$ cat src/rtl/program_loader.sv
// Buffers a host program in a FIFO, then sequences the CPU through reset, instruction load
// and a second reset so execution restarts from PC 0 with the new program in memory.
module program_loader #(
    parameter int DEPTH      = 16,
    parameter int RST_CYCLES = 2
) (
    input  logic                   clk,
    input  logic                   Reset,
    input  logic                   in_valid,
    output logic                   in_ready,
    input  logic [31:0]            in_data,
    input  logic                   in_last,
    output logic                   CpuReset,
    output logic                   LoadInstructions,
    output logic [31:0]            Instruction,
    output logic [$clog2(DEPTH):0] word_count,
    output logic                   busy,
    output logic                   done,
    output logic                   overflow
);
    localparam int AW = $clog2(DEPTH);
    localparam int CW = AW + 1;
    localparam int RW = $clog2(RST_CYCLES) + 1;

    typedef enum logic [1:0] {IDLE, RST1, LOAD, RST2} state_t;

    state_t            state_reg, state_next;
    logic [31:0]       mem [DEPTH];
    logic [AW-1:0]     wr_ptr_reg, rd_ptr_reg;
    logic [CW-1:0]     level_reg;
    logic [CW-1:0]     word_count_reg, word_count_next;
    logic [RW-1:0]     rst_cnt_reg;
    logic [31:0]       instr_reg;
    logic              overflow_reg, ran_reg, done_reg;
    logic              push, pop, first_word, prog_end, rst_end, fifo_full, fifo_empty;

    assign fifo_empty      = (level_reg == '0);
    assign fifo_full       = (level_reg == CW'(DEPTH));
    assign first_word      = fifo_empty;
    assign rst_end         = (rst_cnt_reg == RW'(RST_CYCLES - 1));
    assign push            = (state_reg == IDLE) && in_valid && !fifo_full;
    assign word_count_next = first_word ? CW'(1) : word_count_reg + CW'(1);
    // A program ends on its marked last word or when it would no longer fit.
    assign prog_end        = push && (in_last || (word_count_next == CW'(DEPTH)));
    // Registered read: the head is fetched on the edge that opens each LOAD cycle.
    assign pop             = ((state_reg == RST1) && rst_end) ||
                             ((state_reg == LOAD) && !fifo_empty);

    // State register
    always_ff @(posedge clk or negedge Reset) begin
        if (!Reset) begin
            state_reg <= IDLE;
        end else begin
            state_reg <= state_next;
        end
    end

    // Next-state logic
    always_comb begin
        state_next = state_reg;
        case (state_reg)
            IDLE: if (prog_end)   state_next = RST1;
            RST1: if (rst_end)    state_next = LOAD;
            LOAD: if (fifo_empty) state_next = RST2;
            RST2: if (rst_end)    state_next = IDLE;
            default:              state_next = IDLE;
        endcase
    end

    // Outputs; the CPU is held in reset in IDLE until a program has been loaded once.
    always_comb begin
        in_ready         = (state_reg == IDLE) && !fifo_full;
        LoadInstructions = (state_reg == LOAD);
        CpuReset         = (state_reg != LOAD) && !((state_reg == IDLE) && ran_reg);
        busy             = (state_reg != IDLE);
        Instruction      = instr_reg;
        word_count       = word_count_reg;
        done             = done_reg;
        overflow         = overflow_reg;
    end

    always_ff @(posedge clk) begin
        if (push) begin
            mem[wr_ptr_reg] <= in_data;
        end
    end

    always_ff @(posedge clk or negedge Reset) begin
        if (!Reset) begin
            wr_ptr_reg     <= '0;
            rd_ptr_reg     <= '0;
            level_reg      <= '0;
            word_count_reg <= '0;
            rst_cnt_reg    <= '0;
            instr_reg      <= '0;
            overflow_reg   <= 1'b0;
            ran_reg        <= 1'b0;
            done_reg       <= 1'b0;
        end else begin
            if (push) begin
                wr_ptr_reg     <= wr_ptr_reg + AW'(1);
                level_reg      <= level_reg + CW'(1);
                word_count_reg <= word_count_next;
                // Cleared by every word of a program, set only by a truncating one.
                overflow_reg   <= prog_end && !in_last;
            end else if (pop) begin
                rd_ptr_reg <= rd_ptr_reg + AW'(1);
                level_reg  <= level_reg - CW'(1);
            end

            if (pop) begin
                instr_reg <= mem[rd_ptr_reg];
            end else begin
                instr_reg <= '0;
            end

            if (((state_reg == RST1) || (state_reg == RST2)) && !rst_end) begin
                rst_cnt_reg <= rst_cnt_reg + RW'(1);
            end else begin
                rst_cnt_reg <= '0;
            end

            done_reg <= (state_reg == RST2) && rst_end;
            if ((state_reg == RST2) && rst_end) begin
                ran_reg <= 1'b1;
            end
        end
    end
endmodule

$ cat config.mk
export PLATFORM = ihp-sg13g2
export DESIGN_NAME = program_loader
export DESIGN_NICKNAME = d
export VERILOG_FILES = /design/src/rtl/program_loader.sv
export SDC_FILE = /design/constraint.sdc
export NUM_CORES = 1
export LEC_CHECK = 0
export BUFFER_PORTS_ARGS = -buffer_cell sg13g2_buf_4
export CAP_MARGIN = 5
export CORE_ASPECT_RATIO = 0.9
export CORE_MARGIN = 20
export CORE_UTILIZATION = 30
export CTS_BUF_LIST = sg13g2_buf_16
export CTS_CLUSTER_SIZE = 4
export DETAILED_ROUTE_END_ITERATION = 7
export GPL_TIMING_DRIVEN = 0
export HOLD_SLACK_MARGIN = 0.03
export PLACE_DENSITY = 0.49
export REMOVE_ABC_BUFFERS = 1
export SYNTH_ARGS = -nofsm -noshare
export SYNTH_HDL_FRONTEND = slang
export SYNTH_SLANG_ARGS = --single-unit
$ cat constraint.sdc
create_clock -name clk -period 3.35 [get_ports clk]
set_clock_uncertainty 0.05 [all_clocks]
set_input_delay 0.67 -clock clk [delete_from_list [all_inputs] [get_ports clk]]
set_output_delay 0.67 -clock clk [all_outputs]
set_load 0.005 [all_outputs]
### Word-level counts from Yosys, hierarchy flattened

Memories as Yosys holds them, arrays and structs flattened.
Cells that the tools add are included.

| storage, ports and cells | value |
|---|---|
| flip-flop bits (word level) | 57 |
| latch bits | 0 |
| memory bits (writable) | 512 |
| memory bits (read-only) | 0 |
| input bits | 36 |
| output and inout port bits | 43 |
| word-level logic and storage cells | 66 |
| memories | 1 |

| cells by class | value |
|---|---|
| add/subtract/negate cells | 6 |
| multipliers | 0 |
| div/mod/pow operators | 0 |
| $lt $le $gt $ge | 0 |
| equal/unequal tests | 11 |
| shift operators | 0 |
| muxes and demuxes | 12 |
| bitwise operators | 1 |
| reduce and logical (&&, ||, !) cells | 25 |

Memory list:

| name | words | width | rd ports | clocked after memory_dff | write ports | RTL line | text |
|---|---|---|---|---|---|---|---|
| mem | 16 | 32 | 1 | 0 | 1 | 28 | `logic [31:0] mem [DEPTH];` |

Operators by type and width:

| cell | count |
|---|---|
| two-way mux 32 bit | 1 |
| two-way mux 5 bit | 3 |
| logical AND 1 bit | 11 |
| adder 5 x 1 -> 5 bit, second input constant | 2 |
| equality test 5 bit, second input constant | 2 |
| two-way mux 2 bit | 5 |
| adder 4 x 1 -> 4 bit, second input constant | 2 |
| != test 2 bit, second input constant | 4 |
| case mux 2 bit (4 select lines) | 1 |
| logical NOT 1 bit | 5 |
| logical NOT 5 bit | 1 |
| subtractor 5 x 1 -> 5 bit, second input constant | 1 |
| equality test 2 x 1 -> 1 bit, second input constant | 2 |
| equality test 2 bit, second input constant | 2 |
| AND reduction 4 bit | 1 |
| nonzero test 2 bit | 2 |
| logical OR 1 bit | 3 |
| adder 2 x 1 -> 2 bit, second input constant | 1 |
| logical NOT 2 bit | 1 |
| two-way mux 1 bit | 2 |
| != test 2 x 1 -> 1 bit, second input constant | 1 |
| AND reduction 2 bit | 1 |
| inverter 1 bit | 1 |

### Longest topological paths before layout

Gate-level depths: netlist of the first run.

| logic depth | value |
|---|---|
| depth in word-level cells | 7 |
| gate-level depth with buffers | 11 |
| gate-level depth less buffers | 5 |

### Worst setup path after synthesis of the first run

Ideal clock, no wire load.

| timing path | value |
|---|---|
| path kind | input port to flip-flop |
| start | in in_valid |
| end | mem mem[15][10] |
| setup time | 0.122 ns |
| data arrival time | 1.467 ns |
| path slack | 1.711 ns |
| stages | 8 |
| path buffers | 4 |
| path through | and2_1 -> buf_4 -> nand3b_1 -> buf_2 -> nor3_1 -> buf_4 -> buf_8 -> mux2_1 |

| on the way | value |
|---|---|
| cells in the longest elaborated chain, start to end | 4 |

Ends and longest elaborated chain:

| what | RTL line | text |
|---|---|---|
| start, declared | 9 | `input logic in_valid,` |
| logical AND 1 bit (2 in a row) | 41 | `assign push = (state_reg == IDLE) && in_valid && !fifo_full;` |
| two-way mux 1 bit | 83 | `if (push) begin` |
| two-way mux 1 bit (implied by the code) | 84 | `mem[wr_ptr_reg] <= in_data;` |
| end, declared | 28 |  |

No other way between the ends.

### Worst setup path in the final report of the first run

| timing path | value |
|---|---|
| start | reg rd_ptr_reg[2] |
| end | reg instr_reg[2] (netlist: Instruction[2]) |

| on the way | value |
|---|---|
| cells in the longest elaborated chain, start to end | 2 |

Ends and longest elaborated chain:

| what | RTL line | text |
|---|---|---|
| start, declared | 29 | `logic [AW-1:0] wr_ptr_reg, rd_ptr_reg;` |
| start signal, assigned | 107 | `rd_ptr_reg <= rd_ptr_reg + AW'(1);` |
| memory read (16 x 32 bit) | - |  |
| two-way mux 32 bit | 111 | `if (pop) begin` |
| end signal, assigned | 112 | `instr_reg <= mem[rd_ptr_reg];` |
| end, declared | 33 | `logic [31:0] instr_reg;` |

No other way between the ends.
A chain may end at the register's enable or synchronous reset.

==> qor.yml, run 1 <==
timing:
  drv_slew: 0
  drv_fanout: 1
  worst-slew-pin-transition_ns: 0.589
  finalSetupViolCount: 0
  final_critical_path_setup_slack_ns: 0.470
  hold_viol_final: 0
  fmax_ghz: 0.347
  min_period_ns: 2.88
  fin_tns_setup_ns: 0
  max_slew_margin: 0.765
  fin_crit_sh: 0.860
  whs_ns: 0.208
  rsz0062_at_grt: "no"
yosys:
  synth_common_cells: "dfrbpq_1 (569), mux2_1 (512), mux4_1 (128)"
  syn_inst: 1625
  synth_area_leaders: "dfrbpq_1 (60%), mux2_1 (20%), mux4_1 (10%)"
  synth_seq_area_share: 0.598
  synth.distinct_cells: 31
  synth_area_per_cell_sq_um: 28.7
  yosysTopAreaCell: "dfrbpq_1"
  ys_seq_elements: 569
  synth_warnings: 1
  synth_top_area_share: 0.598
  synth_most_common_cell: "dfrbpq_1"
  syn-cell-area_sq_um: 46600
  synth-main-ff-cell: "dfrbpq_1"
floorplanning:
  core-area_sq_um: 154000
  die_y_um: 414
  fp-row-count: 98
  start_util: 0.303
  die_area_sq_um: 189000
  die_w_um: 455
  nWellTaps: 0
  ios: 79
worst_setup_path:
  critPathKind: "reg2reg"
  cp_num_cells: 9
  cpMostUsedCell: "buf_1"
  path_delay_family: "buffers and inverters"
  r2r-end: "Instruction[2]"
  end_kind: "register"
  reg2reg_depth: 9
  crit_chain: "buf_1 > buf_1 > buf_1 > nor2b_1 > buf_1 > buf_1 > buf_1 > a22oi_1 > a21oi_1"
  worstPathRequired_ns: 3.52
  startpoint_type: "register"
  reg2reg_from: "rd_ptr_reg[2]"
  rrSetupSlack_ns: 0.47
  critPathMaxStageDelay_ns: 0.40
  cp_max_fo: 8
  crit_buf_inv: 6
  crit_start: "rd_ptr_reg[2]"
  crit_slowest_cell: "buf_1"
  arrival_ns: 3.05
route:
  wl_per_cell_um: 41.6
  wl_metal3_um: 48500
  metal2_length_um: 52000
  postRouteAntennaNets: 0
  drc: 0
  drtIter0Drc: 570
  wl_um: 102000
  viasPerCell: 6.04
  vias: 14800
  first_pass_iters: 4
  route.metal4.wl_um: 1360
clocking:
  h-tree-depth: 5
  root_buffer: "buf_16"
  clock_latency_ns: 0.40
  clkTransAtPathRegs_ns: 0.02
  cts_setup_buffers: 0
  cts_hold_buf: 0
  post_cts_resized: 0
  numCtsBuffers: 192
  clock_sinks: 569
  cts_tree: "built"
  clk_path_buf_depth: 4
power_and_ir_drop:
  sequentialPowerShare: 0.433
  p_comb_frac: 0.184
  leakagePower_nw: 6390
  p_switching_mw: 6.22
  clkPwrFrac: 0.383
  peakVddDrop_v: 0.00646
  p_int_mw: 25.2
  power.share.switching: 0.198
  power_density_nw_per_um2: 522
  p_total_mw: 31.4
job:
  maxCapViolCount: 0
min_path:
  hp-start: "rst_cnt_reg[0]"
  hp-class: "reg2reg"
  min_path_cells: 1
  holdPathEnd: "rst_cnt_reg[0]"
final_layout:
  largest_register: "mem"
  area_growth_pct: 28.9
  final_cells: 2447
  nNetsFinal: 2467
  largest_reg_flops: 512
  drive_gt1_frac: 0.119
status:
  violations: "max-fanout violations"
  status: "finished, violations left"
placement:
  dpl_worst_slack_ns: 0.395
  dp_hpwl_um: 72000
  gp_congestion: 0.471
  io_buffers: 78
  placed_cells: 2237
global_routing:
  grt_antenna_before_repair: 0
  track_usage: 0.0698
  grt_start_max_net_pins: 17
  gr-total-overflow: 0
  grt_pass1_vias: 16400
  grt_pass1_wl_um: 145000
## how the worst max path moves through the flow
stage | slack (ns) | to
after floorplan | -1.48 | Instruction[10]
after global placement | -3.68 | Instruction[1]
after detailed placement | 0.39 | Instruction[2]
after CTS | 0.37 | Instruction[2]
after global routing | 0.25 | Instruction[2]
final | 0.47 | Instruction[2]
## through the flow
stage / cell area [sq um] / utilization
after global routing: 60100 / 0.391
after CTS: 60100 / 0.391
after floorplan: 47900 / -
after detailed placement: 50700 / 0.329
final: 60100 / 0.391
after global placement: 49000 / 0.319
## power groups by stage
stage | clock, mW | combinational (mW) | sequential, mW
global placement | 0 | 6.07 | 14.0
global route | 12.4 | 6.21 | 13.8
detailed placement | 0 | 5.81 | 13.7
finish | 12.0 | 5.77 | 13.6
floorplan | 0 | 4.93 | 13.7
CTS | 12.1 | 5.86 | 13.6
## worst register-to-register path, stage by stage (launching register included)
cell      delay, ns
dfrbpq_1       0.16
buf_1          0.18
buf_1          0.33
buf_1          0.29
nor2b_1        0.21
buf_1          0.38
buf_1          0.40
buf_1          0.36
a22oi_1        0.14
a21oi_1        0.21
## cell families after synthesis
kind of cell,count (synthesis),share of synthesized area
xor gates and xnor gates,12,0.00374
AOI/OAI and AO/OA,120,0.0260
buffers and inverters,206,0.0522
and+or+nand+nor,77,0.0157
other,1,0.000156
muxes,640,0.304
DFF,569,0.598
## area by class of cell
cell class | count | area, sq um
multi-input combinational | 849 | 16300
tie | 512 | 3720
clock buffer | 207 | 9390
timing repair buffer | 300 | 2740
inverter | 7 | 38.1
fill | 8901 | 93700
sequential | 569 | 27900
clock inverter | 2 | 12.7
antenna | 1 | 5.44
## cells in the final DEF (no fill, tap or decap), types with 7 or more instances in the layout
cell | Yosys | final
dfrbpq_1 | 569 | 569
mux2_1 | 512 | 512
tiehi | 1 | 512
buf_1 | 110 | 222
buf_16 | 0 | 207
mux4_1 | 128 | 128
buf_4 | 25 | 78
a22oi_1 | 66 | 66
a21oi_1 | 40 | 40
nand2_1 | 18 | 18
nor2_1 | 13 | 13
o21ai_1 | 12 | 12
nor2b_1 | 9 | 9
xnor2_1 | 9 | 9
inv_1 | 7 | 8
nand3_1 | 7 | 7
## per-layer routing
layer,GRT usage,part of all wire,up-vias
Metal5,0,0,-
Metal4,0.00104,0.013,0
Metal3,0.121,0.48,100
Metal2,0.161,0.51,6957
Metal1,-,-,7725
No activity file was read; power rests on OpenSTA's default activity.
==> inputs of run 2 (changes only) <==
--- a/config.mk
+++ b/config.mk
@@ -10,7 +10,7 @@
 export CORE_ASPECT_RATIO = 0.9
 export CORE_MARGIN = 20
 export CORE_UTILIZATION = 30
-export CTS_BUF_LIST = sg13g2_buf_16
+export CTS_BUF_LIST = sg13g2_buf_4 sg13g2_buf_8
 export CTS_CLUSTER_SIZE = 4
 export DETAILED_ROUTE_END_ITERATION = 7
 export GPL_TIMING_DRIVEN = 0
==> run 2 against run 1 <==
Against the previous run: the run still ends with max-fanout violations unresolved; cell count hardly changed; cell area fell by 7.5%; sequential cell count is the same; core utilization down 2.9 points; worst setup slack got worse by 0.033 ns; routed wire length fell by 0.62%; global-route usage barely moved; via count up 0.35%; maximum frequency fell by 1.1%; hold slack gained 0.0017 ns; largest power group unchanged.
==> qor.yml, run 2 (synthesized netlist as in run 1, its figures left out) <==
status:
  status: "finished, violations left"  # unchanged
  violations: "max-fanout violations"  # unchanged
route:
  wl_per_cell_um: 41.3  # was 41.6 um
  drtIter0Drc: 616  # was 570
  first_pass_iters: 4  # unchanged
  wl_um: 101000  # was 102,000 um
  postRouteAntennaNets: 0  # unchanged
  drc: 0  # unchanged
  vias: 14800  # about the same
  viasPerCell: 6.06  # was 6.04
worst_setup_path:
  crit_chain: "buf_1 > buf_1 > buf_1 > nor2b_1 > buf_1 > buf_1 > buf_1 > a22oi_1 > a21oi_1"  # unchanged
  crit_buf_inv: 6  # unchanged
  cpMostUsedCell: "buf_1"  # unchanged
  path_delay_family: "buffers and inverters"  # unchanged
  rrSetupSlack_ns: 0.44  # was 0.47 ns
  reg2reg_from: "rd_ptr_reg[2]"  # unchanged
  startpoint_type: "register"  # unchanged
  crit_start: "rd_ptr_reg[2]"  # unchanged
  worstPathRequired_ns: 3.56  # was 3.52 ns
  critPathKind: "reg2reg"  # unchanged
  r2r-end: "Instruction[2]"  # unchanged
  critPathMaxStageDelay_ns: 0.42  # was 0.40 ns
  crit_slowest_cell: "buf_1"  # unchanged
  cp_num_cells: 9  # unchanged
  cp_max_fo: 8  # unchanged
  reg2reg_depth: 9  # unchanged
  arrival_ns: 3.12  # was 3.05 ns
  end_kind: "register"  # unchanged
clocking:
  cts_tree: "built"  # unchanged
  root_buffer: "buf_8"  # was buf_16
  clk_path_buf_depth: 4  # unchanged
  clkTransAtPathRegs_ns: 0.02  # about the same
  cts_setup_buffers: 0  # unchanged
  clock_latency_ns: 0.44  # was 0.40 ns
  cts_hold_buf: 0  # unchanged
  numCtsBuffers: 192  # unchanged
  post_cts_resized: 0  # unchanged
  clock_sinks: 569  # unchanged
  h-tree-depth: 5  # unchanged
final_layout:
  seqCellArea_sq_um: 27900  # unchanged
  final_common_cell: "dfrbpq_1"  # unchanged
  nNetsFinal: 2467  # unchanged
  largest_reg_flops: 512  # unchanged
  drive_gt1_frac: 0.119  # unchanged
  area_growth_pct: 19.2  # was 28.9%
  largest_register: "mem"  # unchanged
  most-common-layout-cells: "dfrbpq_1 (569), mux2_1 (512), tiehi (512), buf_1 (222), buf_8 (207)"  # was dfrbpq_1 (569), mux2_1 (512), tiehi (512), buf_1 (222), buf_16 (207)
  fillers: 9255  # was 8,901
  multiInputGateArea_sq_um: 16300  # unchanged
  antenna_cells: 0  # was 1
timing:
  fmax_ghz: 0.343  # was 0.347 GHz
  rsz0062_at_grt: "no"  # unchanged
  fin_crit_sh: 0.870  # was 0.860
  finalSetupViolCount: 0  # unchanged
  min_period_ns: 2.91  # was 2.88 ns
  max_slew_margin: 0.780  # was 0.765
  worst-slew-pin-transition_ns: 0.550  # was 0.589 ns
  hold_viol_final: 0  # unchanged
  fin_tns_setup_ns: 0  # unchanged
  drv_fanout: 1  # unchanged
  drv_slew: 0  # unchanged
floorplanning:
  start_util: 0.303  # unchanged
  core-area_sq_um: 154000  # unchanged
  ios: 79  # unchanged
  fp-row-count: 98  # unchanged
  nWellTaps: 0  # unchanged
  die_w_um: 455  # unchanged
  die_y_um: 414  # unchanged
  die_area_sq_um: 189000  # unchanged
global_routing:
  grt_pass1_vias: 16400  # about the same
  track_usage: 0.0695  # was 0.0698
  grt_pass1_wl_um: 144000  # was 145,000 um
  gr-total-overflow: 0  # unchanged
  grt_start_max_net_pins: 17  # unchanged
  grt_antenna_before_repair: 0  # unchanged
power_and_ir_drop:
  power_density_nw_per_um2: 471  # was 522 nW/um^2
  leakagePower_nw: 6530  # was 6390 nW
  peakVddDrop_v: 0.00568  # was 0.00646 V
  p_total_mw: 26.2  # was 31.4 mW
min_path:
  holdPathEnd: "rst_cnt_reg[0]"  # unchanged
  hp-start: "rst_cnt_reg[0]"  # unchanged
  min_path_cells: 1  # unchanged
  hp-class: "reg2reg"  # unchanged
job:
  maxCapViolCount: 0  # unchanged
placement:
  io_buffers: 78  # unchanged
  dp_hpwl_um: 72000  # unchanged
  gp_congestion: 0.471  # unchanged
## run 2: cell types whose count changed in the layout (fill, tap and decap cells not counted), sizes merged
cell / delta
antennanp: -1
## run 2: stage by stage
| stage | hold slack [ns] | cell area [sq um] | util | setup slack, ns | std cells |
|---|---|---|---|---|---|
| floorplan | 0.186 | 47900 | - | -1.48 | 1937 |
| global placement | 0.198 | 49000 | 0.319 | -3.68 | 2015 |
| finish | 0.209 | 55600 | 0.361 | 0.437 | 2446 |
| detailed placement | 0.203 | 50700 | 0.329 | 0.395 | 2237 |
| CTS | 0.210 | 55600 | 0.361 | 0.368 | 2446 |
| global route | 0.222 | 55600 | 0.361 | 0.251 | 2446 |
## run 2: layout make-up
class	count	area share
Tie cell	512	0.0669
Multi-Input combinational cell	849	0.293
Clock inverter	2	0.000229
Clock buffer	207	0.0879
Timing Repair Buffer	300	0.0494
Inverter	7	0.000686
Sequential cell	569	0.502
## run 2: how the worst max path moves through the flow
stage / end / slack, ns
after floorplan: Instruction[10] / -1.48
after global placement: Instruction[1] / -3.68
after detailed placement: Instruction[2] / 0.39
after CTS: Instruction[2] / 0.37
after global routing: Instruction[2] / 0.25
final: Instruction[2] / 0.44
## run 2: power by group
part           internal, mW  switching, mW  total (mW)
logic                  3.46           2.31        5.76
registers              12.7          0.853        13.6
clock network          4.52           2.27        6.80
## run 2: routing by layer
| metal | vias to the layer above | track usage | wire [um] | part of all wire |
|---|---|---|---|---|
| Metal3 | 138 | 0.121 | 48400 | 0.48 |
| Metal1 | 7740 | - | - | - |
| Metal2 | 6954 | 0.159 | 51000 | 0.50 |
| Metal5 | - | 0 | 26 | 0.00026 |
| Metal4 | 2 | 0.00113 | 1720 | 0.017 |
==> inputs of run 3 (changes only) <==
--- a/config.mk
+++ b/config.mk
@@ -5,16 +5,16 @@
 export SDC_FILE = /design/constraint.sdc
 export NUM_CORES = 1
 export LEC_CHECK = 0
-export BUFFER_PORTS_ARGS = -buffer_cell sg13g2_buf_4
+export BUFFER_PORTS_ARGS = -buffer_cell sg13g2_buf_2
 export CAP_MARGIN = 5
-export CORE_ASPECT_RATIO = 0.9
+export CORE_ASPECT_RATIO = 1.1
 export CORE_MARGIN = 20
 export CORE_UTILIZATION = 30
 export CTS_BUF_LIST = sg13g2_buf_4 sg13g2_buf_8
 export CTS_CLUSTER_SIZE = 4
 export DETAILED_ROUTE_END_ITERATION = 7
 export GPL_TIMING_DRIVEN = 0
-export HOLD_SLACK_MARGIN = 0.03
+export HOLD_SLACK_MARGIN = 0.06
 export PLACE_DENSITY = 0.49
 export REMOVE_ABC_BUFFERS = 1
 export SYNTH_ARGS = -nofsm -noshare
==> run 3 against run 2 <==
Against the previous run: clock-buffer cell count is the same; register-to-register slack gained 0.10 ns; sequential share of layout area grew 0.39 points; die area is essentially flat; critical endpoint is now mem[9][21]; largest cell class unchanged; cell count is the same; hold slack gained 0.0045 ns; via count shrank 0.89%; the run still ends with max-fanout violations unresolved; non-clock buffer count shrank 1.
==> qor.yml, run 3 (synthesized netlist as in run 1, its figures left out) <==
job:
  maxCapViolCount: 0  # unchanged
route:
  postRouteAntennaNets: 0  # unchanged
  metal2_length_um: 52400  # was 51,000 um
  wl_per_cell_um: 41.4  # was 41.3 um
  viasPerCell: 6.01  # was 6.06
  drc: 0  # unchanged
  wl_um: 101000  # about the same
  vias: 14700  # was 14,800
  route.metal4.wl_um: 901  # was 1720 um
  drtIter0Drc: 527  # was 616
  first_pass_iters: 6  # was 4
  wl_metal3_um: 48000  # was 48,400 um
power_and_ir_drop:
  sequentialPowerShare: 0.522  # was 0.520
  power_density_nw_per_um2: 472  # was 471 nW/um^2
  p_int_mw: 20.6  # was 20.7 mW
  p_comb_frac: 0.218  # was 0.220
  peakVddDrop_v: 0.00713  # was 0.00568 V
  leakagePower_nw: 6490  # was 6530 nW
  power.share.switching: 0.207  # was 0.208
  p_switching_mw: 5.39  # was 5.43 mW
  clkPwrFrac: 0.261  # was 0.260
worst_setup_path:
  crit_chain: "buf_1 > nor4_2 > and2_1 > nor4_2 > nand2_1 > buf_1 > buf_1 > buf_1 > mux2_1"  # was buf_1 > buf_1 > buf_1 > nor2b_1 > buf_1 > buf_1 > buf_1 > a22oi_1 > a21oi_1
  worstPathRequired_ns: 3.61  # was 3.56 ns
  crit_buf_inv: 4  # was 6
  end_kind: "register"  # unchanged
  cpMostUsedCell: "buf_1"  # unchanged
  reg2reg_depth: 9  # unchanged
  reg2reg_from: "level_reg[0]"  # was rd_ptr_reg[2]
  crit_slowest_cell: "buf_1"  # unchanged
  rrSetupSlack_ns: 0.54  # was 0.44 ns
  critPathMaxStageDelay_ns: 0.47  # was 0.42 ns
  startpoint_type: "register"  # unchanged
  path_delay_family: "buffers and inverters"  # unchanged
  arrival_ns: 3.07  # was 3.12 ns
  r2r-end: "mem[9][21]"  # was Instruction[2]
  cp_max_fo: 8  # unchanged
  critPathKind: "reg2reg"  # unchanged
placement:
  dp_hpwl_um: 70000  # was 72,000 um
  io_buffers: 78  # unchanged
  placed_cells: 2236  # was 2,237
  gp_congestion: 0.468  # was 0.471
timing:
  rsz0062_at_grt: "no"  # unchanged
  hold_viol_final: 0  # unchanged
  worst-slew-pin-transition_ns: 0.509  # was 0.550 ns
  finalSetupViolCount: 0  # unchanged
  min_period_ns: 2.81  # was 2.91 ns
  drv_fanout: 1  # unchanged
  fin_tns_setup_ns: 0  # unchanged
  drv_slew: 0  # unchanged
  fmax_ghz: 0.356  # was 0.343 GHz
  fin_crit_sh: 0.839  # was 0.870
  max_slew_margin: 0.797  # was 0.780
clocking:
  h-tree-depth: 5  # unchanged
  numCtsBuffers: 192  # unchanged
  clock_sinks: 569  # unchanged
  cts_setup_buffers: 0  # unchanged
  clk_path_buf_depth: 4  # unchanged
  root_buffer: "buf_8"  # unchanged
  clock_latency_ns: 0.44  # about the same
  cts_tree: "built"  # unchanged
  post_cts_resized: 0  # unchanged
  clkTransAtPathRegs_ns: 0.02  # about the same
  cts_hold_buf: 0  # unchanged
floorplanning:
  ios: 79  # unchanged
  core-area_sq_um: 153000  # was 154,000 sq um
  start_util: 0.304  # was 0.303
  nWellTaps: 0  # unchanged
  fp-row-count: 108  # was 98
  die_y_um: 453  # was 414 um
  die_w_um: 416  # was 455 um
  die_area_sq_um: 189000  # about the same
final_layout:
  final_cells: 2446  # unchanged
  largest_register: "mem"  # unchanged
  nNetsFinal: 2466  # was 2,467
  drive_gt1_frac: 0.119  # about the same
  final_common_cell: "dfrbpq_1"  # unchanged
  most-common-layout-cells: "dfrbpq_1 (569), mux2_1 (512), tiehi (512), buf_1 (221), buf_8 (207)"  # was dfrbpq_1 (569), mux2_1 (512), tiehi (512), buf_1 (222), buf_8 (207)
  area_growth_pct: 18.3  # was 19.2%
  largest_reg_flops: 512  # unchanged
global_routing:
  grt_pass1_wl_um: 144000  # about the same
  grt_pass1_vias: 16500  # was 16,400
  track_usage: 0.0700  # was 0.0695
  grt_antenna_before_repair: 2  # was 0
  gr-total-overflow: 0  # unchanged
  grt_start_max_net_pins: 17  # unchanged
status:
  violations: "max-fanout violations"  # unchanged
  status: "finished, violations left"  # unchanged
min_path:
  holdPathEnd: "rst_cnt_reg[0]"  # unchanged
  min_path_cells: 1  # unchanged
  hp-class: "reg2reg"  # unchanged
  hp-start: "rst_cnt_reg[0]"  # unchanged
==> run 3: cell types whose count changed in the layout (fill, tap and decap cells not counted), sizes merged <==
cell,previous run,this run
antennanp,0,1
buf,507,506
==> run 3: cell type report <==
cell class,instances,area (sq um)
tie cells,512,3720
clock buffers,207,4880
inverters,7,38.1
flip-flops and latches,569,27900
clock inverters,2,12.7
diodes,1,5.44
multi-input cells,849,16300
repair buffers,299,2310
fillers,9330,98100
==> run 3: routing by layer <==
metal / vias up / GRT usage / part of all wire
Metal1: 7734 / - / -
Metal2: 6852 / 0.161 / 0.52
Metal3: 116 / 0.122 / 0.47
Metal4: 0 / 0.000400 / 0.0089
Metal5: - / 0 / 0
==> run 3: worst max-delay path by stage <==
stage | from | endpoint | slack (ns) | cells after the start
floorplan | rd_ptr_reg[0] | Instruction[10] | -1.48 | 3
global placement | rd_ptr_reg[0] | Instruction[29] | -3.73 | 3
detailed placement | in_valid | mem[11][30] | 0.44 | 8
CTS | level_reg[0] | mem[1][10] | 0.51 | 9
global route | level_reg[0] | mem[1][12] | 0.36 | 9
finish | level_reg[0] | mem[9][21] | 0.54 | 9
==> run 3: through the flow <==
step / power [mW] / hold WS [ns] / setup WS [ns] / util / cell area [sq um]
6_report: 26.0 / 0.214 / 0.540 / 0.360 / 55100
5_1_grt: 27.0 / 0.226 / 0.358 / 0.360 / 55100
4_1_cts: 26.2 / 0.217 / 0.511 / 0.360 / 55100
3_5_place_dp: 19.4 / 0.211 / 0.445 / 0.328 / 50200
3_3_place_gp: 20.0 / 0.198 / -3.73 / 0.317 / 48600
2_1_floorplan: 18.7 / 0.186 / -1.48 / - / 47900
==> run 3: power by group through the flow <==
stage               clock network [mW]  registers [mW]  logic [mW]
finish                            6.78            13.6        5.66
global route                      7.20            13.7        6.10
CTS                               6.85            13.6        5.74
detailed placement                   0            13.7        5.70
global placement                     0            14.0        6.02
floorplan                            0            13.7        4.93
